File: src/rtl/im_port_arbiter_pkg.sv
// Shared sizing for the instruction-memory port arbiter: core count, widths
// and the grant-index width helper.
package im_port_arbiter_pkg;

  localparam int NUM_C  = 4;
  localparam int ADDR_W = 16;
  localparam int DATA_W = 16;

  // A single-core build still needs a 1-bit index and pointer.
  function automatic int idx_width(input int n);
    return (n > 1) ? $clog2(n) : 1;
  endfunction

  localparam int IDX_W = idx_width(NUM_C);

endpackage

File: src/rtl/im_port_arbiter_if.sv
// Core-side fetch bus and memory-side read port of the instruction arbiter.
interface im_port_arbiter_if;
  import im_port_arbiter_pkg::*;

  logic [NUM_C-1:0]        req;
  logic [NUM_C-1:0]        halt;
  logic [NUM_C*ADDR_W-1:0] addr;
  logic [NUM_C-1:0]        gnt;
  logic [NUM_C-1:0]        rvalid;
  logic [NUM_C*DATA_W-1:0] data_out;
  logic                    mem_en;
  logic [ADDR_W-1:0]       mem_addr;
  logic [DATA_W-1:0]       mem_rdata;
  logic [15:0]             busy_cnt;

  modport slave (
    input  req, halt, addr, mem_rdata,
    output gnt, rvalid, data_out, mem_en, mem_addr, busy_cnt
  );

  modport master (
    output req, halt, addr, mem_rdata,
    input  gnt, rvalid, data_out, mem_en, mem_addr, busy_cnt
  );

endinterface

File: src/rtl/im_port_arbiter_rr_pick.sv
// Combinational round-robin one-hot selector: searches from ptr+1 upward,
// wrapping, and picks the first eligible requester.
module im_port_arbiter_rr_pick #(
  parameter int N  = 4,
  parameter int IW = 2
) (
  input  logic [N-1:0]  eligible,
  input  logic [IW-1:0] ptr,
  output logic [N-1:0]  gnt,
  output logic [IW-1:0] idx,
  output logic          any
);

  logic [IW-1:0] j;

  always_comb begin
    gnt = '0;
    idx = '0;
    any = 1'b0;
    j   = '0;
    // ptr itself is visited last, so a lone requester is granted every cycle.
    for (int k = 1; k <= N; k++) begin
      j = IW'((int'(ptr) + k) % N);
      if (!any && eligible[j]) begin
        any    = 1'b1;
        gnt[j] = 1'b1;
        idx    = j;
      end
    end
  end

endmodule

File: src/rtl/im_port_arbiter.sv
// Round-robin arbiter sharing one synchronous-read instruction RAM between
// NUM_C cores, with per-core registered return data and a contention counter.
module im_port_arbiter
  import im_port_arbiter_pkg::*;
(
  input logic               clk,
  input logic               rst_n,
  im_port_arbiter_if.slave  bus
);

  logic [NUM_C-1:0]        eligible;
  logic [NUM_C-1:0]        gnt;
  logic [IDX_W-1:0]        idx;
  logic                    any;
  logic [IDX_W-1:0]        ptr;
  logic                    pend_v;
  logic [IDX_W-1:0]        pend_id;
  logic [NUM_C-1:0]        rvalid;
  logic [NUM_C*DATA_W-1:0] data_out;
  logic [15:0]             busy_cnt;
  logic                    contend;

  // Gating with rst_n keeps gnt and mem_en quiet while reset is held.
  assign eligible = rst_n ? (bus.req & ~bus.halt) : '0;
  assign contend  = |(eligible & (eligible - NUM_C'(1)));

  im_port_arbiter_rr_pick #(
    .N  (NUM_C),
    .IW (IDX_W)
  ) u_pick (
    .eligible (eligible),
    .ptr      (ptr),
    .gnt      (gnt),
    .idx      (idx),
    .any      (any)
  );

  assign bus.gnt      = gnt;
  assign bus.mem_en   = any;
  assign bus.mem_addr = any ? bus.addr[int'(idx)*ADDR_W +: ADDR_W] : '0;
  assign bus.rvalid   = rvalid;
  assign bus.data_out = data_out;
  assign bus.busy_cnt = busy_cnt;

  always_ff @(posedge clk or negedge rst_n) begin
    if (!rst_n) begin
      ptr      <= IDX_W'(NUM_C - 1);
      pend_v   <= 1'b0;
      pend_id  <= '0;
      rvalid   <= '0;
      data_out <= '0;
      busy_cnt <= '0;
    end else begin
      if (any) begin
        ptr <= idx;
      end
      pend_v  <= any;
      pend_id <= idx;
      rvalid  <= pend_v ? (NUM_C'(1) << pend_id) : '0;
      // mem_rdata is only trusted in the cycle after a read was issued.
      if (pend_v) begin
        data_out[int'(pend_id)*DATA_W +: DATA_W] <= bus.mem_rdata;
      end
      if (contend && (busy_cnt != 16'hFFFF)) begin
        busy_cnt <= busy_cnt + 16'd1;
      end
    end
  end

endmodule

File: src/flat_wrapper.sv
// flat-port wrapper written by rule: the top's interface ports become plain ports
module im_port_arbiter_flat import im_port_arbiter_pkg::*;
  (clk, rst_n, bus_req, bus_halt, bus_addr, bus_mem_rdata, bus_gnt, bus_rvalid, bus_data_out, bus_mem_en, bus_mem_addr, bus_busy_cnt);
  im_port_arbiter_if bus_i ();
  input logic clk;
  input logic rst_n;
  input wire logic [$bits(bus_i.req)-1:0] bus_req;
  input wire logic [$bits(bus_i.halt)-1:0] bus_halt;
  input wire logic [$bits(bus_i.addr)-1:0] bus_addr;
  input wire logic [$bits(bus_i.mem_rdata)-1:0] bus_mem_rdata;
  output wire logic [$bits(bus_i.gnt)-1:0] bus_gnt;
  output wire logic [$bits(bus_i.rvalid)-1:0] bus_rvalid;
  output wire logic [$bits(bus_i.data_out)-1:0] bus_data_out;
  output wire logic [$bits(bus_i.mem_en)-1:0] bus_mem_en;
  output wire logic [$bits(bus_i.mem_addr)-1:0] bus_mem_addr;
  output wire logic [$bits(bus_i.busy_cnt)-1:0] bus_busy_cnt;
  assign bus_i.req = bus_req;
  assign bus_i.halt = bus_halt;
  assign bus_i.addr = bus_addr;
  assign bus_i.mem_rdata = bus_mem_rdata;
  assign bus_gnt = bus_i.gnt;
  assign bus_rvalid = bus_i.rvalid;
  assign bus_data_out = bus_i.data_out;
  assign bus_mem_en = bus_i.mem_en;
  assign bus_mem_addr = bus_i.mem_addr;
  assign bus_busy_cnt = bus_i.busy_cnt;
  im_port_arbiter u_core (.clk(clk), .rst_n(rst_n), .bus(bus_i));
endmodule
File: config.mk
export PLATFORM = asap7
export DESIGN_NAME = im_port_arbiter_flat
export DESIGN_NICKNAME = d
export VERILOG_FILES = /design/src/rtl/im_port_arbiter_pkg.sv /design/src/rtl/im_port_arbiter_if.sv /design/src/rtl/im_port_arbiter_rr_pick.sv /design/src/rtl/im_port_arbiter.sv /design/src/flat_wrapper.sv
export SDC_FILE = /design/constraint.sdc
export NUM_CORES = 1
export LEC_CHECK = 0
export BUFFER_PORTS_ARGS = -buffer_cell BUFx2_ASAP7_75t_R
export CORE_UTILIZATION = 55
export CORNER = TC
export DETAILED_ROUTE_END_ITERATION = 7
export GPL_TIMING_DRIVEN = 0
export PLACE_DENSITY_LB_ADDON = 0.08
export SLEW_MARGIN = 20
export SYNTH_ARGS = -nofsm -noshare
export SYNTH_HDL_FRONTEND = slang
export SYNTH_HIERARCHICAL = 1
export SYNTH_MINIMUM_KEEP_SIZE = 0
export SYNTH_SLANG_ARGS = --single-unit
File: constraint.sdc
# times in ps, capacitances in fF
create_clock -name clk -period 660 [get_ports clk]
set_input_delay 99 -clock clk [delete_from_list [all_inputs] [get_ports clk]]
set_output_delay 99 -clock clk [all_outputs]
set_load 2 [all_outputs]
File: asap7_excerpts/config.mk
# From asap7/config.mk (excerpt)
# The design's config.mk overrides what is set with ?=.
export DONT_USE_CELLS          = *x1p*_ASAP7* *xp*_ASAP7*
export DONT_USE_CELLS          += SDF* ICG*
export PLACE_DENSITY ?= 0.60
export MIN_ROUTING_LAYER       ?= M2
export MIN_CLK_ROUTING_LAYER   ?= M4
export MAX_ROUTING_LAYER       ?= M7
File: asap7_excerpts/tech.lef
# From asap7/lef/asap7_tech_1x_201209.lef (excerpt)
LAYER M2
  TYPE ROUTING ;
  DIRECTION HORIZONTAL ;
  WIDTH 0.018 ;
  PITCH 0.045 0.036 ;
END M2
LAYER M3
  TYPE ROUTING ;
  DIRECTION VERTICAL ;
  PITCH 0.036 ;
  WIDTH 0.018 ;
END M3
LAYER M4
  TYPE ROUTING ;
  DIRECTION HORIZONTAL ;
  PITCH 0.048 ;
  WIDTH 0.024 ;
END M4
LAYER M5
  TYPE ROUTING ;
  DIRECTION VERTICAL ;
  PITCH 0.048 ;
  WIDTH 0.024 ;
END M5
LAYER M6
  TYPE ROUTING ;
  DIRECTION HORIZONTAL ;
  PITCH 0.064 ;
  WIDTH 0.032 ;
END M6
LAYER M7
  TYPE ROUTING ;
  DIRECTION VERTICAL ;
  PITCH 0.064 ;
  WIDTH 0.032 ;
  TYPE ROUTING ;
  DIRECTION VERTICAL ;
END M7
# From asap7/lef/asap7sc7p5t_28_R_1x_220121a.lef (excerpt)
SITE asap7sc7p5t
  CLASS CORE ;
  SIZE 0.054 BY 0.270 ;
END asap7sc7p5t
File: asap7_excerpts/setRC.tcl
# From asap7/setRC.tcl (excerpt)
# Resistance in kohm and capacitance in fF, per um of wire. Final timing uses extracted values instead.
set_layer_rc -layer M2 -resistance 4.62311E-02 -capacitance 1.84542E-01
set_layer_rc -layer M3 -resistance 3.63251E-02 -capacitance 1.53955E-01
set_layer_rc -layer M4 -resistance 2.03083E-02 -capacitance 1.89434E-01
set_layer_rc -layer M5 -resistance 1.93005E-02 -capacitance 1.71593E-01
set_layer_rc -layer M6 -resistance 1.18619E-02 -capacitance 1.76146E-01
set_layer_rc -layer M7 -resistance 1.25311E-02 -capacitance 1.47030E-01
set_wire_rc -signal -resistance 3.23151E-02 -capacitance 1.73323E-01
set_wire_rc -clock -resistance 5.13971E-02 -capacitance 1.44549E-01
File: asap7_excerpts/cells.lib
/* Excerpt of the cell library that the flow read, with its values unchanged. Cells: for some kinds
   of gate, the type with the most instances after synthesis (run 1). Some cells of the worst setup
   path after layout (run 1) are included. Some of that path's arcs have their delay table, in full.
   All files have the units and conditions of the first. Other cells, attributes and tables are
   omitted. */
/* asap7/lib/NLDM/asap7sc7p5t_AO_RVT_TT_nldm_211120.lib.gz */
library (asap7sc7p5t_AO_RVT_TT_nldm_211120) {
  delay_model : table_lookup;
  capacitive_load_unit (1,ff);
  leakage_power_unit : "1pW";
  time_unit : "1ps";
  voltage_unit : "1V";
  input_threshold_pct_fall : 50;
  input_threshold_pct_rise : 50;
  nom_temperature : 25;
  nom_voltage : 0.7;
  output_threshold_pct_fall : 50;
  output_threshold_pct_rise : 50;
  slew_lower_threshold_pct_fall : 10;
  slew_lower_threshold_pct_rise : 10;
  slew_upper_threshold_pct_fall : 90;
  slew_upper_threshold_pct_rise : 90;
  operating_conditions (PVT_0P7V_25C) {
    process : 1;
    temperature : 25;
    voltage : 0.7;
  }
  cell (AO21x1_ASAP7_75t_R) {
    area : 0.08748;
    leakage_power () {
      value : 121.333;
    }
    pin (Y) {
      direction : output;
      function : "(A1 * A2) + (B)";
    }
    pin (A1) {
      direction : input;
      capacitance : 0.556025;
    }
    pin (A2) {
      direction : input;
      capacitance : 0.57002;
    }
    pin (B) {
      direction : input;
      capacitance : 0.570737;
    }
  }
}
/* asap7/lib/NLDM/asap7sc7p5t_INVBUF_RVT_TT_nldm_220122.lib.gz */
library (asap7sc7p5t_INVBUF_RVT_TT_nldm_211120) {
  lu_table_template (delay_template_7x7_x1) {
    variable_1 : input_net_transition;
    variable_2 : total_output_net_capacitance;
  }
  cell (BUFx3_ASAP7_75t_R) {
    area : 0.08748;
    pin (Y) {
      direction : output;
      function : "A";
      timing () {
        related_pin : "A";
        timing_sense : positive_unate;
        timing_type : combinational;
        cell_rise (delay_template_7x7_x1) {
          index_1 ("5, 10, 20, 40, 80, 160, 320");
          index_2 ("1.44, 2.88, 5.76, 11.52, 23.04, 46.08, 92.16");
          values ( \
            "15.3359, 17.743, 21.9643, 29.8402, 45.2127, 75.7325, 136.685", \
            "17.108, 19.5031, 23.7218, 31.6066, 46.9681, 77.5072, 138.462", \
            "20.3993, 22.7706, 26.961, 34.7612, 50.1283, 80.6707, 141.619", \
            "25.6271, 28.069, 32.3295, 40.228, 55.5787, 85.9752, 146.954", \
            "32.6833, 35.2581, 39.5581, 47.4627, 62.842, 93.3083, 154.336", \
            "41.9449, 44.8229, 49.3642, 57.2867, 72.6131, 103.187, 164.469", \
            "53.6869, 56.99, 62.0785, 70.2437, 85.4655, 115.86, 176.886" \
          );
        }
      }
    }
    pin (A) {
      direction : input;
      capacitance : 0.62959;
    }
  }
  cell (INVx1_ASAP7_75t_R) {
    area : 0.04374;
    leakage_power () {
      value : 51.1588;
    }
    pin (Y) {
      direction : output;
      function : "!A";
    }
    pin (A) {
      direction : input;
      capacitance : 0.619928;
    }
  }
}
/* asap7/lib/NLDM/asap7sc7p5t_SEQ_RVT_TT_nldm_220123.lib */
library (asap7sc7p5t_SEQ_RVT_TT_nldm_220123) {
  cell (DFFASRHQNx1_ASAP7_75t_R) {
    area : 0.37908;
    leakage_power () {
      value : 288.555;
    }
    pin (QN) {
      direction : output;
      function : "IQN";
    }
    pin (CLK) {
      direction : input;
      capacitance : 0.462899;
    }
    pin (D) {
      direction : input;
      capacitance : 0.561679;
    }
    pin (RESETN) {
      direction : input;
      capacitance : 0.73979;
    }
    pin (SETN) {
      direction : input;
      capacitance : 1.07945;
    }
    ff (IQN,IQNN) {
      clear : "!SETN";
      clocked_on : "CLK";
      next_state : "!D";
      preset : "!RESETN";
    }
  }
}
/* asap7/lib/NLDM/asap7sc7p5t_SIMPLE_RVT_TT_nldm_211120.lib.gz */
library (asap7sc7p5t_SIMPLE_RVT_TT_nldm_211120) {
  lu_table_template (delay_template_7x7_x1) {
    variable_1 : input_net_transition;
    variable_2 : total_output_net_capacitance;
  }
  cell (AND2x2_ASAP7_75t_R) {
    area : 0.08748;
    leakage_power () {
      value : 149.786;
    }
    pin (Y) {
      direction : output;
      function : "(A * B)";
    }
    pin (A) {
      direction : input;
      capacitance : 0.483326;
    }
    pin (B) {
      direction : input;
      capacitance : 0.526322;
    }
  }
  cell (AND3x1_ASAP7_75t_R) {
    area : 0.08748;
    pin (Y) {
      direction : output;
      function : "(A * B * C)";
      timing () {
        related_pin : "A";
        timing_sense : positive_unate;
        timing_type : combinational;
        cell_rise (delay_template_7x7_x1) {
          index_1 ("5, 10, 20, 40, 80, 160, 320");
          index_2 ("0.72, 1.44, 2.88, 5.76, 11.52, 23.04, 46.08");
          values ( \
            "21.9032, 25.6856, 32.1542, 43.9193, 66.7778, 112.209, 202.934", \
            "23.199, 27.0287, 33.423, 45.264, 68.1175, 113.545, 204.27", \
            "26.0651, 29.7847, 36.242, 48.0587, 70.9473, 116.391, 207.117", \
            "30.938, 34.7693, 41.3084, 53.1461, 75.9972, 121.454, 212.187", \
            "37.527, 41.366, 47.9587, 60.032, 83.1851, 128.678, 219.423", \
            "46.8281, 50.8046, 57.4809, 69.4922, 92.6312, 138.593, 229.408", \
            "59.5596, 63.9331, 70.9588, 83.0421, 106.127, 151.84, 243.007" \
          );
        }
      }
    }
    pin (A) {
      direction : input;
      capacitance : 0.589755;
    }
    pin (B) {
      direction : input;
      capacitance : 0.553015;
    }
    pin (C) {
      direction : input;
      capacitance : 0.55229;
    }
  }
  cell (NOR2x1_ASAP7_75t_R) {
    area : 0.08748;
    leakage_power () {
      value : 82.0628;
    }
    pin (Y) {
      direction : output;
      function : "(!A * !B)";
    }
    pin (A) {
      direction : input;
      capacitance : 1.00136;
    }
    pin (B) {
      direction : input;
      capacitance : 1.01718;
    }
  }
}
* Yosys cells after proc, flatten, opt, wreduce, memory -nomap -nowiden
Cells that the tools add are included.
** Storage, ports and cells
- Bits of input ports :: 90
- Flip-flop bits (word level) :: 89
- Output and inout bits :: 105
- Logic and storage cells :: 76
** Cells by class
- Shift-type cells :: 4
- Reductions and logical operators :: 12
- Bitwise operators :: 6
- Mux-type cells :: 32
- Add/sub/neg operators :: 7
- Equal/unequal tests :: 1
- Magnitude comparators :: 8
** Operators by type and width (number)
- 64-bit bitwise mux :: 1
- 16-bit by 33-bit variable shift with 64-bit output, first input constant :: 1
- 16-bit by 33-bit indexed part select with 64-bit output :: 1
- 64-bit by 7-bit indexed part select with 16-bit output :: 1
- 6-bit negation with 33-bit output :: 1
- 4-bit 2-to-1 mux :: 6
- 16-bit by 1-bit adder with 16-bit output, second input constant :: 1
- 16-bit 2-to-1 mux :: 1
- 16-bit inequality test, second input constant :: 1
- 2-bit by 3-bit < comparator with 1-bit output, second input constant :: 4
- 1-bit 2-to-1 mux :: 12
- 4-bit OR :: 3
- 4-bit bitwise AND :: 2
- 1-bit binary-select mux with 2-bit select :: 4
- 1-bit demux with 2-bit select :: 4
- 2-bit by 1-bit >= comparator with 1-bit output, second input constant :: 4
- 1-bit logical AND :: 8
- 2-bit 2-to-1 mux :: 4
- 2-bit by 1-bit adder with 2-bit output, second input constant :: 2
- 2-bit adder, second input constant :: 2
- 4-bit NOT :: 1
- 4-bit OR reduction :: 1
- 1-bit by 2-bit << shifter with 4-bit output, first input constant :: 1
- 4-bit by 1-bit subtractor with 4-bit output, second input constant :: 1
- 1-bit zero test :: 3

* Depth between registers and ports, before layout
Gate-level depths: netlist (run 1).
- Depth in word-level cells :: 17
- Mapped depth :: 12
- Depth with buffers taken out :: 10

* Cells and area by module
The synthesis (run 1) kept the hierarchy.
** By module, submodules not included
- im_port_arbiter :: times used 1, area each 66.368 um2, seq. area each 33.738 um2, cells each 490
- im_port_arbiter_rr_pick :: times used 1, area each 3.397 um2, seq. area each 0.000 um2, cells each 33

* Worst setup path after synthesis (run 1)
Ideal clock, no wire load.
- Path type :: input to output
- From :: in bus_halt[3]
- To :: out bus_mem_addr[10]
- Cell stages on the path :: 11
- Arrival :: 373.2 ps
- Slack :: 187.8 ps
- Path through :: INVx1 AND3x1 BUFx6f INVx1 AO32x1 AOI21x1 INVx1 BUFx2 BUFx2 AO21x1 OA211x2
** On the way
- Longest elaborated chain between the ends :: 17
** Ends and longest elaborated chain
- from (decl) :: RTL line flat_wrapper.sv:8 : input wire logic [$bits(bus_i.halt)-1:0] bus_halt;
- 4-bit NOT * :: RTL line im_port_arbiter.sv:24 : assign eligible = rst_n ? (bus.req & ~bus.halt) : '0;
- 4-bit bitwise AND * :: RTL line im_port_arbiter.sv:24
- 4-bit 2-to-1 mux * :: RTL line im_port_arbiter.sv:24
- via u_core.eligible[3] :: RTL line im_port_arbiter.sv:11 : logic [NUM_C-1:0] eligible;
- 1-bit binary-select mux with 2-bit select :: RTL line im_port_arbiter_rr_pick.sv:24 : if (!any && eligible[j]) begin
- 1-bit 2-to-1 mux (implied by the code) :: RTL line im_port_arbiter_rr_pick.sv:24
- 1-bit 2-to-1 mux :: RTL line im_port_arbiter_rr_pick.sv:24
- 1-bit zero test :: RTL line im_port_arbiter_rr_pick.sv:24
- [3 not listed]
- 1-bit logical AND :: RTL line im_port_arbiter_rr_pick.sv:24
- 1-bit 2-to-1 mux :: RTL line im_port_arbiter_rr_pick.sv:24
- 1-bit zero test :: RTL line im_port_arbiter_rr_pick.sv:24
- 1-bit logical AND :: RTL line im_port_arbiter_rr_pick.sv:24
- 2-bit 2-to-1 mux * :: RTL line im_port_arbiter_rr_pick.sv:24
- via u_core.idx[1] :: RTL line im_port_arbiter.sv:13 : logic [IDX_W-1:0] idx;
- 64-bit by 7-bit indexed part select with 16-bit output * :: RTL line im_port_arbiter.sv:40 : assign bus.mem_addr = any ? bus.addr[int'(idx)*ADDR_W +: ADDR_W] : '0;
- 16-bit 2-to-1 mux * :: RTL line im_port_arbiter.sv:40
- to (decl) :: RTL line flat_wrapper.sv:15 : output wire logic [$bits(bus_i.mem_addr)-1:0] bus_mem_addr;
Mark *: on every way through the listed nets, which the timed path passes. The rest lies on a longest branch. The select of a mux whose other input is x is not followed.

* Worst setup path in the final report (run 1)
- From :: in rst_n
- To :: out bus_mem_addr[11]
** On the way
- Longest elaborated chain between the ends :: 15
** Ends and longest elaborated chain
- from (decl) :: RTL line flat_wrapper.sv:6 : input logic rst_n;
- 4-bit 2-to-1 mux * :: RTL line im_port_arbiter.sv:24
- via u_core.eligible[2] :: RTL line im_port_arbiter.sv:11
- 1-bit binary-select mux with 2-bit select :: RTL line im_port_arbiter_rr_pick.sv:24
- 1-bit 2-to-1 mux (implied by the code) :: RTL line im_port_arbiter_rr_pick.sv:24
- 1-bit 2-to-1 mux :: RTL line im_port_arbiter_rr_pick.sv:24
- 1-bit zero test :: RTL line im_port_arbiter_rr_pick.sv:24
- 1-bit logical AND :: RTL line im_port_arbiter_rr_pick.sv:24
- 1-bit 2-to-1 mux :: RTL line im_port_arbiter_rr_pick.sv:24
- 1-bit zero test :: RTL line im_port_arbiter_rr_pick.sv:24
- 1-bit logical AND :: RTL line im_port_arbiter_rr_pick.sv:24
- 1-bit 2-to-1 mux :: RTL line im_port_arbiter_rr_pick.sv:24
- 1-bit zero test :: RTL line im_port_arbiter_rr_pick.sv:24
- 1-bit logical AND :: RTL line im_port_arbiter_rr_pick.sv:24
- 2-bit 2-to-1 mux * :: RTL line im_port_arbiter_rr_pick.sv:24
- via u_core.idx[1] :: RTL line im_port_arbiter.sv:13
- 64-bit by 7-bit indexed part select with 16-bit output * :: RTL line im_port_arbiter.sv:40
- 16-bit 2-to-1 mux * :: RTL line im_port_arbiter.sv:40
Marks and branches as above.

* Use of the excerpt's cells after synthesis (run 1)
** Cells by type
- AO21x1 :: number 103, area of all instances 9.010 um2
- INVx1 :: number 101, area of all instances 4.418 um2
- DFFASRHQNx1 :: number 89, area of all instances 33.738 um2
- AND2x2 :: number 53, area of all instances 4.636 um2
- NOR2x1 :: number 52, area of all instances 4.549 um2
- AND3x1 :: number 7, area of all instances 0.612 um2
- other types (27) :: number 118, area of all instances 12.801 um2
- all cells :: number 523, area of all instances 69.765 um2

* Slew, load and delay along the final worst setup path (run 1)
Extracted parasitics: loads include the wires, and delays are computed at the effective capacitance, not at the whole load.
** Launch
- Path type :: input to output
- Arrival at the input port :: 99.0 ps
** Arcs
- BUFx3 :: arc A->Y, edges rise->rise, wire delay to the input 0.0 ps, slew at the input 0.1 ps, fanout 19, load capacitance 20.26 fF, cell delay 36.5 ps
- AND3x1 :: arc A->Y, edges rise->rise, wire delay to the input 4.1 ps, slew at the input 70.0 ps, fanout 7, load capacitance 5.77 fF, cell delay 58.2 ps
- INVx1 :: arc A->Y, edges rise->fall, wire delay to the input 0.4 ps, slew at the input 58.1 ps, fanout 3, load capacitance 2.08 fF, cell delay 24.0 ps
- AO32x1 :: arc B2->Y, edges fall->fall, wire delay to the input 0.1 ps, slew at the input 27.9 ps, fanout 1, load capacitance 1.27 fF, cell delay 38.4 ps
- AOI21x1 :: arc B->Y, edges fall->rise, wire delay to the input 0.1 ps, slew at the input 15.9 ps, fanout 7, load capacitance 5.31 fF, cell delay 31.5 ps
- INVx1 :: arc A->Y, edges rise->fall, wire delay to the input 0.6 ps, slew at the input 53.9 ps, fanout 4, load capacitance 2.41 fF, cell delay 25.0 ps
- BUFx2 :: arc A->Y, edges fall->fall, wire delay to the input 0.1 ps, slew at the input 29.0 ps, fanout 10, load capacitance 6.83 fF, cell delay 36.6 ps
- BUFx2 :: arc A->Y, edges fall->fall, wire delay to the input 0.5 ps, slew at the input 28.8 ps, fanout 10, load capacitance 6.92 fF, cell delay 36.4 ps
- AO21x1 :: arc A1->Y, edges fall->fall, wire delay to the input 1.1 ps, slew at the input 29.7 ps, fanout 1, load capacitance 0.79 fF, cell delay 27.4 ps
- OA211x2 :: arc A2->Y, edges fall->fall, wire delay to the input 0.1 ps, slew at the input 10.6 ps, fanout 1, load capacitance 0.74 fF, cell delay 31.1 ps
- BUFx2 :: arc A->Y, edges fall->fall, wire delay to the input 0.1 ps, slew at the input 13.0 ps, fanout 1, load capacitance 2.52 fF, cell delay 23.4 ps
** End of the path
- Arrival :: 474.8 ps
- Data required time :: 561.0 ps
- Slack :: 86.2 ps

==> results of run 1 <==
## state kept, by name (all words and copies together), names as in the netlist
register,flops
u_core/pend_v,1
u_core/ptr,2
u_core/bus.rvalid,4
u_core/bus.busy_cnt,16
u_core/pend_id,2
u_core/bus.data_out,64
## cell usage after synthesis, types with 4 or more instances
master         n
AND2x2        53
AND3x1         7
AO21x1       103
BUFx2         25
DFFASRHQNx1   89
INVx1        101
NOR2x1        52
OA211x2       17
OA21x2         4
OAI21x1        4
OR2x2         17
OR3x1          5
OR4x2          6
XNOR2x1        5
XNOR2x2        7
## stage by stage
stage / power, mW / TNS (ps) / utilization [%] / setup WS [ps]
3_5_place_dp: 0.495 / 0 / 73.0 / 85.5
2_1_floorplan: 0.405 / 0 / - / 188
4_1_cts: 0.589 / 0 / 74.4 / 85.9
6_report: 0.587 / 0 / 74.4 / 86.2
3_3_place_gp: 0.490 / -1176 / 72.5 / -80.8
5_1_grt: 0.609 / 0 / 74.4 / 67.4
## worst register-to-register path, stage delays in order, from the launching register on
cell and delay, ps:
DFFASRHQNx1 80, OR4x2 60, OR5x1 54, BUFx6f 24, OA22x2 29, OAI21x1 20, BUFx6f 36, OR3x1 23
XNOR2x1 22
## logic make-up after synthesis
logic type | share of synthesized area (%)
and+or+nand+nor | 19.6
AOI/OAI and AO/OA | 18.9
other | 0.0627
xor gates and xnor gates | 2.86
buffers and inverters | 10.0
adders and majority gates | 0.188
DFF | 48.4
## metal layers
layer  track usage, %  up-vias
M7                  0        -
M6                  0        0
M5               5.62        0
M4               5.31      124
M3               21.6      469
M2               23.2     2858
M1                  -     2143
## power by group through the flow
stage / Combinational, mW / Sequential, mW / Clock, mW
6_report: 0.257 / 0.234 / 0.0964
3_3_place_gp: 0.253 / 0.237 / 0
3_5_place_dp: 0.257 / 0.238 / 0
4_1_cts: 0.258 / 0.234 / 0.0971
2_1_floorplan: 0.172 / 0.233 / 0
5_1_grt: 0.270 / 0.236 / 0.102
## worst max-delay path by stage
stage,startpoint,endpoint,slack [ps],cells after the start
final,rst_n,bus_mem_addr[11],86,11
after global routing,rst_n,bus_mem_addr[11],67,11
after CTS,rst_n,bus_mem_addr[11],86,11
after detailed placement,rst_n,bus_mem_addr[11],86,11
after global placement,rst_n,bus_mem_addr[7],-81,11
after floorplan,bus_halt[3],bus_mem_addr[10],188,11
## area by class of cell
class                      instances  share of cell area (%)
buffer                            29                    2.73
clock buffer                      12                    1.56
clock inverter                     3                   0.315
inverter                         102                    4.84
multi-input combinational        302                    31.3
sequential                        89                    36.5
tap                               82                    2.58
tie                               89                    4.21
timing repair buffer             196                    16.0
==> results.toml, run 1 <==
[detailed_routing]
drc = 0
wl_m2_microns = 519
m4_length_microns = 213
avgRoutedWirePerCell_microns = 1.75
wl_mm = 1.59
dr.pass1.iters = 3
vias = 5594
postRouteAntennaNets = 0
wl_m3_microns = 741
drt_first_iter_violations = 153
viasPerCell = 6.19
routed.top_layer = "M5"

[floorplanning]
start_util_pct = 56.1
dieWidth_microns = 13.3
core_area_sq_um = 124
io_pins = 195
die_h_microns = 13.3
num_rows = 41
fp.dieArea_sq_um = 176

[clocking]
insertion_delay_ps = 65
cts_setup_buffers = 0
hold_buffers = 0
path_clk_slew_ps = 27
htreeDepth = 3
cts_inserted_buffers = 9
cts_tree = "done"
root_buffer = "BUFx4"
clockBufferDepth = 2
cts_resized = 0
cts_sinks = 89

[yosys]
yosysTopAreaCellShare_pct = 48.4
yosys_warnings = 34
synth-main-ff-cell = "DFFASRHQNx1"
async_reset_ff_share_pct = 100
synth.area.top_cells = "DFFASRHQNx1 (48%), AO21x1 (13%), AND2x2 (6.6%), NOR2x1 (6.5%), INVx1 (6.3%)"
synth_top_area_cell = "DFFASRHQNx1"
synth_area_sq_um = 69.8
ys_seq_area_share_pct = 48.4
syn_area_per_cell_sq_um = 0.133
syn_inst = 523
synth.distinct_cells = 33
ys_ff_latch = 89

[setup_path]
worst-r2r-cell-count = 8
cp_common_cell = "BUFx2"
slowest_stage = "AND3x1"
arrival_ps = 475
path_class = "in -> out"
crit_family = "buffers and inverters"
start_kind = "primary input"
crit_required_ps = 561
cp_cell_sequence = "BUFx3 -> AND3x1 -> INVx1 -> AO32x1 -> AOI21x1 -> INVx1 -> BUFx2 -> BUFx2 -> AO21x1 -> OA211x2 -> BUFx2"
worstPathMaxFanout = 19
cp-end-kind = "output port"
r2r_start = "u_core/bus.busy_cnt[1]$_DFFE_PN0P_"
crit_buf_inv = 6
r2r-end = "u_core/bus.busy_cnt[12]$_DFFE_PN0P_"
slowest_delay_ps = 58
rrSetupSlack_ps = 294

[cells_and_area]
multi_input_area_sq_um = 29.0
nets = 908
fillers = 685
drive_gt1_share_pct = 43.2
diodes = 0
register_area_sq_um = 33.7
mostFrequentLayoutCell = "BUFx2"
final_area_sq_um = 92.5
mostFrequentLayoutCells = "BUFx2 (218), AO21x1 (103), INVx1 (101)"
syn_to_final_growth_pct = 32.6
layout.cells.non_filler = 904

[timing]
worstMarginPinSlew_ps = 71.6
clock_skew_ps = 4.06
min_period_ps = 574
final_max_slew_viol_count = 0
period_share_pct = 86.9
rsz0062_at_grt = "no"
max_freq_mhz = 1740
setup_viol = 0
slew_headroom_pct = 77.6
hold_viol = 0
holdWs_ps = 33.9

[placement]
io_buffers = 194
placed_cells = 889
place_congestion = 0.544
dpl_cell_area_sq_um = 90.8
dp_hpwl_mm = 1.26

[grt]
grt_pass1_vias = 5459
grt_overflow = 0
grt_pass1_wl_mm = 2.56
gr-usage-all-layers_pct = 11.2
grt_start_max_net_pins = 40

[pwr]
pwr-share-seq_pct = 39.8
ir_drop_v = 0.00529
netSwitchingFraction_pct = 35.7
leakage_nw = 67.6
power.density_nw_per_um2 = 6340
power.switching_mw = 0.209
intPower_mw = 0.377
pwr-share-comb_pct = 43.8
power_frac_clock_pct = 16.4

[outcome]
status = "complete, no violations"

[flow_run]
timing.max_cap.violations = 0

[min_path]
hold_path.class = "in -> async"
No activity file was read; power rests on OpenSTA's default activity.
==> run 2: changes to the inputs <==
Settings changed: CORE_UTILIZATION 55 to 52.
Clock period 660 ps to 610 ps, I/O delays scaled along.
==> results.toml, run 2 (synthesized netlist as in run 1, its figures left out) <==
[outcome]
status = "complete, no violations"

[cells_and_area]
diodes = 0
register_area_sq_um = 33.7
mostFrequentLayoutCell = "BUFx2"
mostFrequentLayoutCells = "BUFx2 (219), AO21x1 (103), INVx1 (101)"
multi_input_area_sq_um = 29.0
top_regs = "u_core/bus.data_out x64, u_core/bus.busy_cnt x16, u_core/bus.rvalid x4"
syn_to_final_growth_pct = 33.2
fillers = 733
largest-register = "u_core/bus.data_out"
largest_register_ffs = 64
drive_gt1_share_pct = 43.6
nets = 910
final_area_sq_um = 92.9

[clocking]
hold_buffers = 0
cts_sinks = 89
path_clk_slew_ps = 27
insertion_delay_ps = 65
cts_inserted_buffers = 9
root_buffer = "BUFx4"
htreeDepth = 3
cts_tree = "done"
clockBufferDepth = 2

[floorplanning]
dieWidth_microns = 13.6
num_rows = 42
io_pins = 195
start_util_pct = 53.2
core_area_sq_um = 131
die_h_microns = 13.6
fp.dieArea_sq_um = 184

[grt]
grt_pass1_wl_mm = 2.47
grt_pass1_vias = 5353
grt_start_max_net_pins = 41
grt_overflow = 0
gr-usage-all-layers_pct = 10.5

[pwr]
leakage_nw = 68.1
ir_drop_v = 0.00234
power.density_nw_per_um2 = 6860
p_total_mw = 0.638

[timing]
clock_skew_ps = 4.77
slew_headroom_pct = 76.7
period_share_pct = 96.1
max_freq_mhz = 1710
rsz0062_at_grt = "no"
worstMarginPinSlew_ps = 74.7
min_period_ps = 586
final_max_slew_viol_count = 0
hold_viol = 0
finalSetupTns_ps = 0
setup_viol = 0

[setup_path]
crit_required_ps = 519
cp-end-kind = "output port"
worstPathMaxFanout = 40
start_kind = "primary input"
arrival_ps = 495
path_class = "in -> out"

[min_path]
hold_path.class = "in -> async"

[detailed_routing]
dr.pass1.iters = 3
avgRoutedWirePerCell_microns = 1.73
drc = 0
wl_mm = 1.57
drt_first_iter_violations = 121
vias = 5553
m4_length_microns = 215
wl_m2_microns = 519
viasPerCell = 6.11
postRouteAntennaNets = 0
wl_m3_microns = 727

[placement]
dpl_cell_area_sq_um = 90.9
io_buffers = 194
place_congestion = 0.558
dp_hpwl_mm = 1.24

[flow_run]
timing.max_cap.violations = 0
## run 2: changes by cell type in the layout (fill, tap and decap cells not counted)
cell / before / now
AND3x1: 7 / 5
AND3x2: 0 / 2
BUFx10: 0 / 2
BUFx2: 218 / 219
BUFx3: 1 / 2
BUFx5: 0 / 1
BUFx8: 3 / 1
INVx3: 0 / 2
INVx4: 2 / 0
INVx5: 0 / 1
INVx6: 1 / 0
## run 2: repair_timing
action                                 4_1_cts  5_1_grt
setup endpoints to repair                    9       15
endpoints found under the hold margin        0        0
setup buffers                                0        2
resized for setup                            2        3
gates cloned                                 0        0
## run 2: worst max-delay path, cell delays in order
cell     delay, ps
BUFx5           38
BUFx16f         39
AND3x1          39
BUFx6f          25
INVx1           13
AO32x1          34
AOI21x1         25
INVx1           22
BUFx2           35
BUFx2           37
AO21x1          27
OA211x2         31
BUFx2           23
## run 2: final cells by class
cell class,count,share of cell area [%]
plain buffers,29,2.71
clock buffers,13,1.69
clock inverters,3,0.267
inverters,102,4.82
multi-input cells,302,31.2
flip-flops and latches,89,36.3
well taps,84,2.64
tie cells,89,4.19
repair buffers,198,16.1
## run 2: final timing paths
| kind | from | endpoint | slack [ps] | depth (start not counted) |
|---|---|---|---|---|
| min | rst_n | u_core/bus.data_out[56]$_DFFE_PN0P_ | 26 | 1 |
| min reg2reg | u_core/bus.busy_cnt[15]$_DFFE_PN0P_ | u_core/bus.busy_cnt[15]$_DFFE_PN0P_ | 57 | 1 |
| max in group asynchronous | rst_n | u_core/bus.data_out[32]$_DFFE_PN0P_ | 512 | 2 |
| max | rst_n | bus_mem_addr[10] | 24 | 13 |
| max reg2reg | u_core/bus.busy_cnt[1]$_DFFE_PN0P_ | u_core/bus.busy_cnt[12]$_DFFE_PN0P_ | 246 | 8 |
| min in group clk | bus_mem_rdata[7] | u_core/bus.data_out[55]$_DFFE_PN0P_ | 48 | 2 |
## run 2: power by group
group	total, mW	switching (mW)	internal (mW)
clock	0.107	0.0578	0.0497
combinational	0.278	0.132	0.145
sequential	0.252	0.0349	0.218
## run 2: routing by layer
layer	vias up	global-route usage (%)	share of wire, %
M7	-	0	0
M5	4	4.96	7.1
M1	2147	-	-
M3	420	20.0	46
M6	0	0	0
M4	137	5.60	14
M2	2845	21.5	33
## run 2: stage by stage
stage	setup WS (ps)	cells	hold WS [ps]	utilization [%]
floorplan	153	611	56.0	-
global placement	-117	889	58.5	68.8
detailed placement	-3.43	891	57.8	69.3
CTS	4.00	907	34.2	70.7
global route	0.0328	909	22.5	70.9
finish	23.8	909	26.1	70.9
==> run 3: changes to the inputs <==
Settings changed: ABC_AREA set to 1, CORE_UTILIZATION 52 to 53.
==> results.toml, run 3 <==
[placement]
placed_cells = 984
io_buffers = 194
place_congestion = 0.564
dpl_cell_area_sq_um = 102
dp_hpwl_mm = 1.41

[detailed_routing]
viasPerCell = 6.17
wl_mm = 1.84
m4_length_microns = 237
drc = 0
drt_first_iter_violations = 100
vias = 6314
wl_m2_microns = 647
wl_m3_microns = 894
avgRoutedWirePerCell_microns = 1.80
dr.pass1.iters = 4
postRouteAntennaNets = 0

[clocking]
cts_sinks = 89
cts_inserted_buffers = 9
cts_tree = "done"
clockBufferDepth = 2
htreeDepth = 3
root_buffer = "BUFx4"
insertion_delay_ps = 66
hold_buffers = 0
path_clk_slew_ps = 27

[timing]
slew_headroom_pct = 79.3
setup_viol = 0
finalSetupTns_ps = 0
hold_viol = 0
clock_skew_ps = 5.68
final_max_slew_viol_count = 0
holdWs_ps = 14.9
max_freq_mhz = 1660
min_period_ps = 601
worstMarginPinSlew_ps = 66.4
period_share_pct = 98.6

[yosys]
synth_top_area_cell = "DFFASRHQNx1"
syn_inst = 609
yosysTopAreaCellShare_pct = 41.8
synth_most_common_cell = "INVx1"
ys_seq_area_share_pct = 41.8
synth_common_cells = "INVx1 (100), NOR2x1 (97), DFFASRHQNx1 (89), AO21x1 (69), OAI21x1 (42)"
ys_ff_latch = 89
async_reset_ff_share_pct = 100
yosys_warnings = 34
syn_area_per_cell_sq_um = 0.132
synth_area_sq_um = 80.7
synth.area.top_cells = "DFFASRHQNx1 (42%), NOR2x1 (11%), AO21x1 (7.5%), OAI21x1 (6.1%), INVx1 (5.4%)"
synth-main-ff-cell = "DFFASRHQNx1"
synth.distinct_cells = 29

[cells_and_area]
syn_to_final_growth_pct = 33.1
layout.cells.non_filler = 1024
largest_register_ffs = 64
mostFrequentLayoutCell = "BUFx2"
nets = 1019
diodes = 0
drive_gt1_share_pct = 42.7
top_regs = "u_core/bus.data_out x64, u_core/bus.busy_cnt x16, u_core/bus.rvalid x4"
final_area_sq_um = 107
largest-register = "u_core/bus.data_out"
mostFrequentLayoutCells = "BUFx2 (213), INVx1 (97), NOR2x1 (95)"

[pwr]
power.switching_mw = 0.489
ir_drop_v = 0.00309
power_frac_clock_pct = 8.8
power.density_nw_per_um2 = 11000
netSwitchingFraction_pct = 41.4
p_total_mw = 1.18
pwr-share-seq_pct = 25.3
leakage_nw = 82.4
intPower_mw = 0.692
pwr-share-comb_pct = 65.9

[setup_path]
path_class = "in -> out"
slowest_delay_ps = 27
worstPathMaxFanout = 27
worst-r2r-cell-count = 13
slowest_stage = "BUFx16f"
crit_family = "buffers and inverters"
cp_cell_sequence = "BUFx6f -> BUFx16f -> BUFx16f -> NAND2x2 -> NOR2x2 -> INVx2 -> NAND2x2 -> NAND2x1 -> NOR2x1 -> NOR2x2 -> AOI21x1 -> OAI21x1 -> OAI21x1 -> BUFx6f -> BUFx6f -> OA21x2 -> OA21x2 -> OA21x2 -> BUFx2"
start_kind = "primary input"
cp.depth = 19
cp-end-kind = "output port"
arrival_ps = 510
crit_buf_inv = 7
r2r_start = "u_core/ptr[0]$_DFFE_PN1P_"
critical_path.startpoint = "rst_n"
crit_required_ps = 519

[floorplanning]
start_util_pct = 54.2
io_pins = 195
num_rows = 45
dieWidth_microns = 14.3
core_area_sq_um = 149
die_h_microns = 14.3
fp.dieArea_sq_um = 206

[grt]
grt_overflow = 0
grt_pass1_vias = 6155
gr-usage-all-layers_pct = 11.0
grt_start_max_net_pins = 28
grt_pass1_wl_mm = 2.95

[min_path]
hold_path.class = "in -> async"

[flow_run]
timing.max_cap.violations = 0

[outcome]
status = "complete, no violations"
run 3: cell families (layout without fill, tap and decap cells):
| group | count (synthesis) | after routing | share of synthesized area [%] |
|---|---|---|---|
| flip-flops | 89 | 89 | 41.8 |
| other | 1 | 89 | 0.0542 |
| AND/OR/NAND/NOR | 201 | 201 | 24.4 |
| buffers and inverters | 135 | 372 | 9.62 |
| XOR/XNOR | 17 | 17 | 3.38 |
| AO/OA/AOI/OAI | 166 | 166 | 20.8 |
run 3: routing by layer:
metal	global-route usage [%]	up-vias	part of all wire, %
M7	0	-	0
M6	0	0	0
M5	3.33	0	3.4
M4	5.48	88	13
M3	21.8	456	49
M2	23.3	3321	35
M1	-	2449	-
run 3: timing repair:
action,4_1_cts,5_1_grt
gates resized for setup,16,15
setup endpoints to repair,16,16
pin swaps,4,14
gates cloned,1,2
setup buffers,10,12
run 3: power by group through the flow:
stage | logic [mW] | clock network [mW] | registers, mW
floorplan | 0.525 | 0 | 0.298
global placement | 0.690 | 0 | 0.302
detailed placement | 0.699 | 0 | 0.304
CTS | 0.733 | 0.105 | 0.299
global route | 0.813 | 0.110 | 0.303
finish | 0.778 | 0.104 | 0.299
run 3: area by class of cell:
class / count / area (sq um)
Sequential cell: 89 / 33.7
Buffer: 30 / 3.46
Fill cell: 793 / 41.6
Inverter: 104 / 4.67
Tie cell: 89 / 3.89
Clock buffer: 13 / 1.44
Tap cell: 90 / 2.62
Timing Repair Buffer: 222 / 17.6
Multi-Input combinational cell: 384 / 39.7
Clock inverter: 3 / 0.277
run 3: final timing paths:
kind / end / slack [ps]
min in group clk: u_core/bus.data_out[58]$_DFFE_PN0P_ / 47
max in group asynchronous: u_core/bus.busy_cnt[7]$_DFFE_PN0P_ / 485
worst max-delay path: bus_mem_addr[8] / 9
worst min-delay path: u_core/bus.data_out[10]$_DFFE_PN0P_ / 15
worst min register to register: u_core/bus.busy_cnt[15]$_DFFE_PN0P_ / 63
worst max register to register: u_core/ptr[1]$_DFFE_PN1P_ / 232
run 3: through the flow:
stage	utilization, %	setup WS, ps
floorplan	-	101
global placement	68.0	-175
detailed placement	68.6	-57.1
CTS	70.8	5.10
global route	72.1	-1.75
finish	72.1	8.76
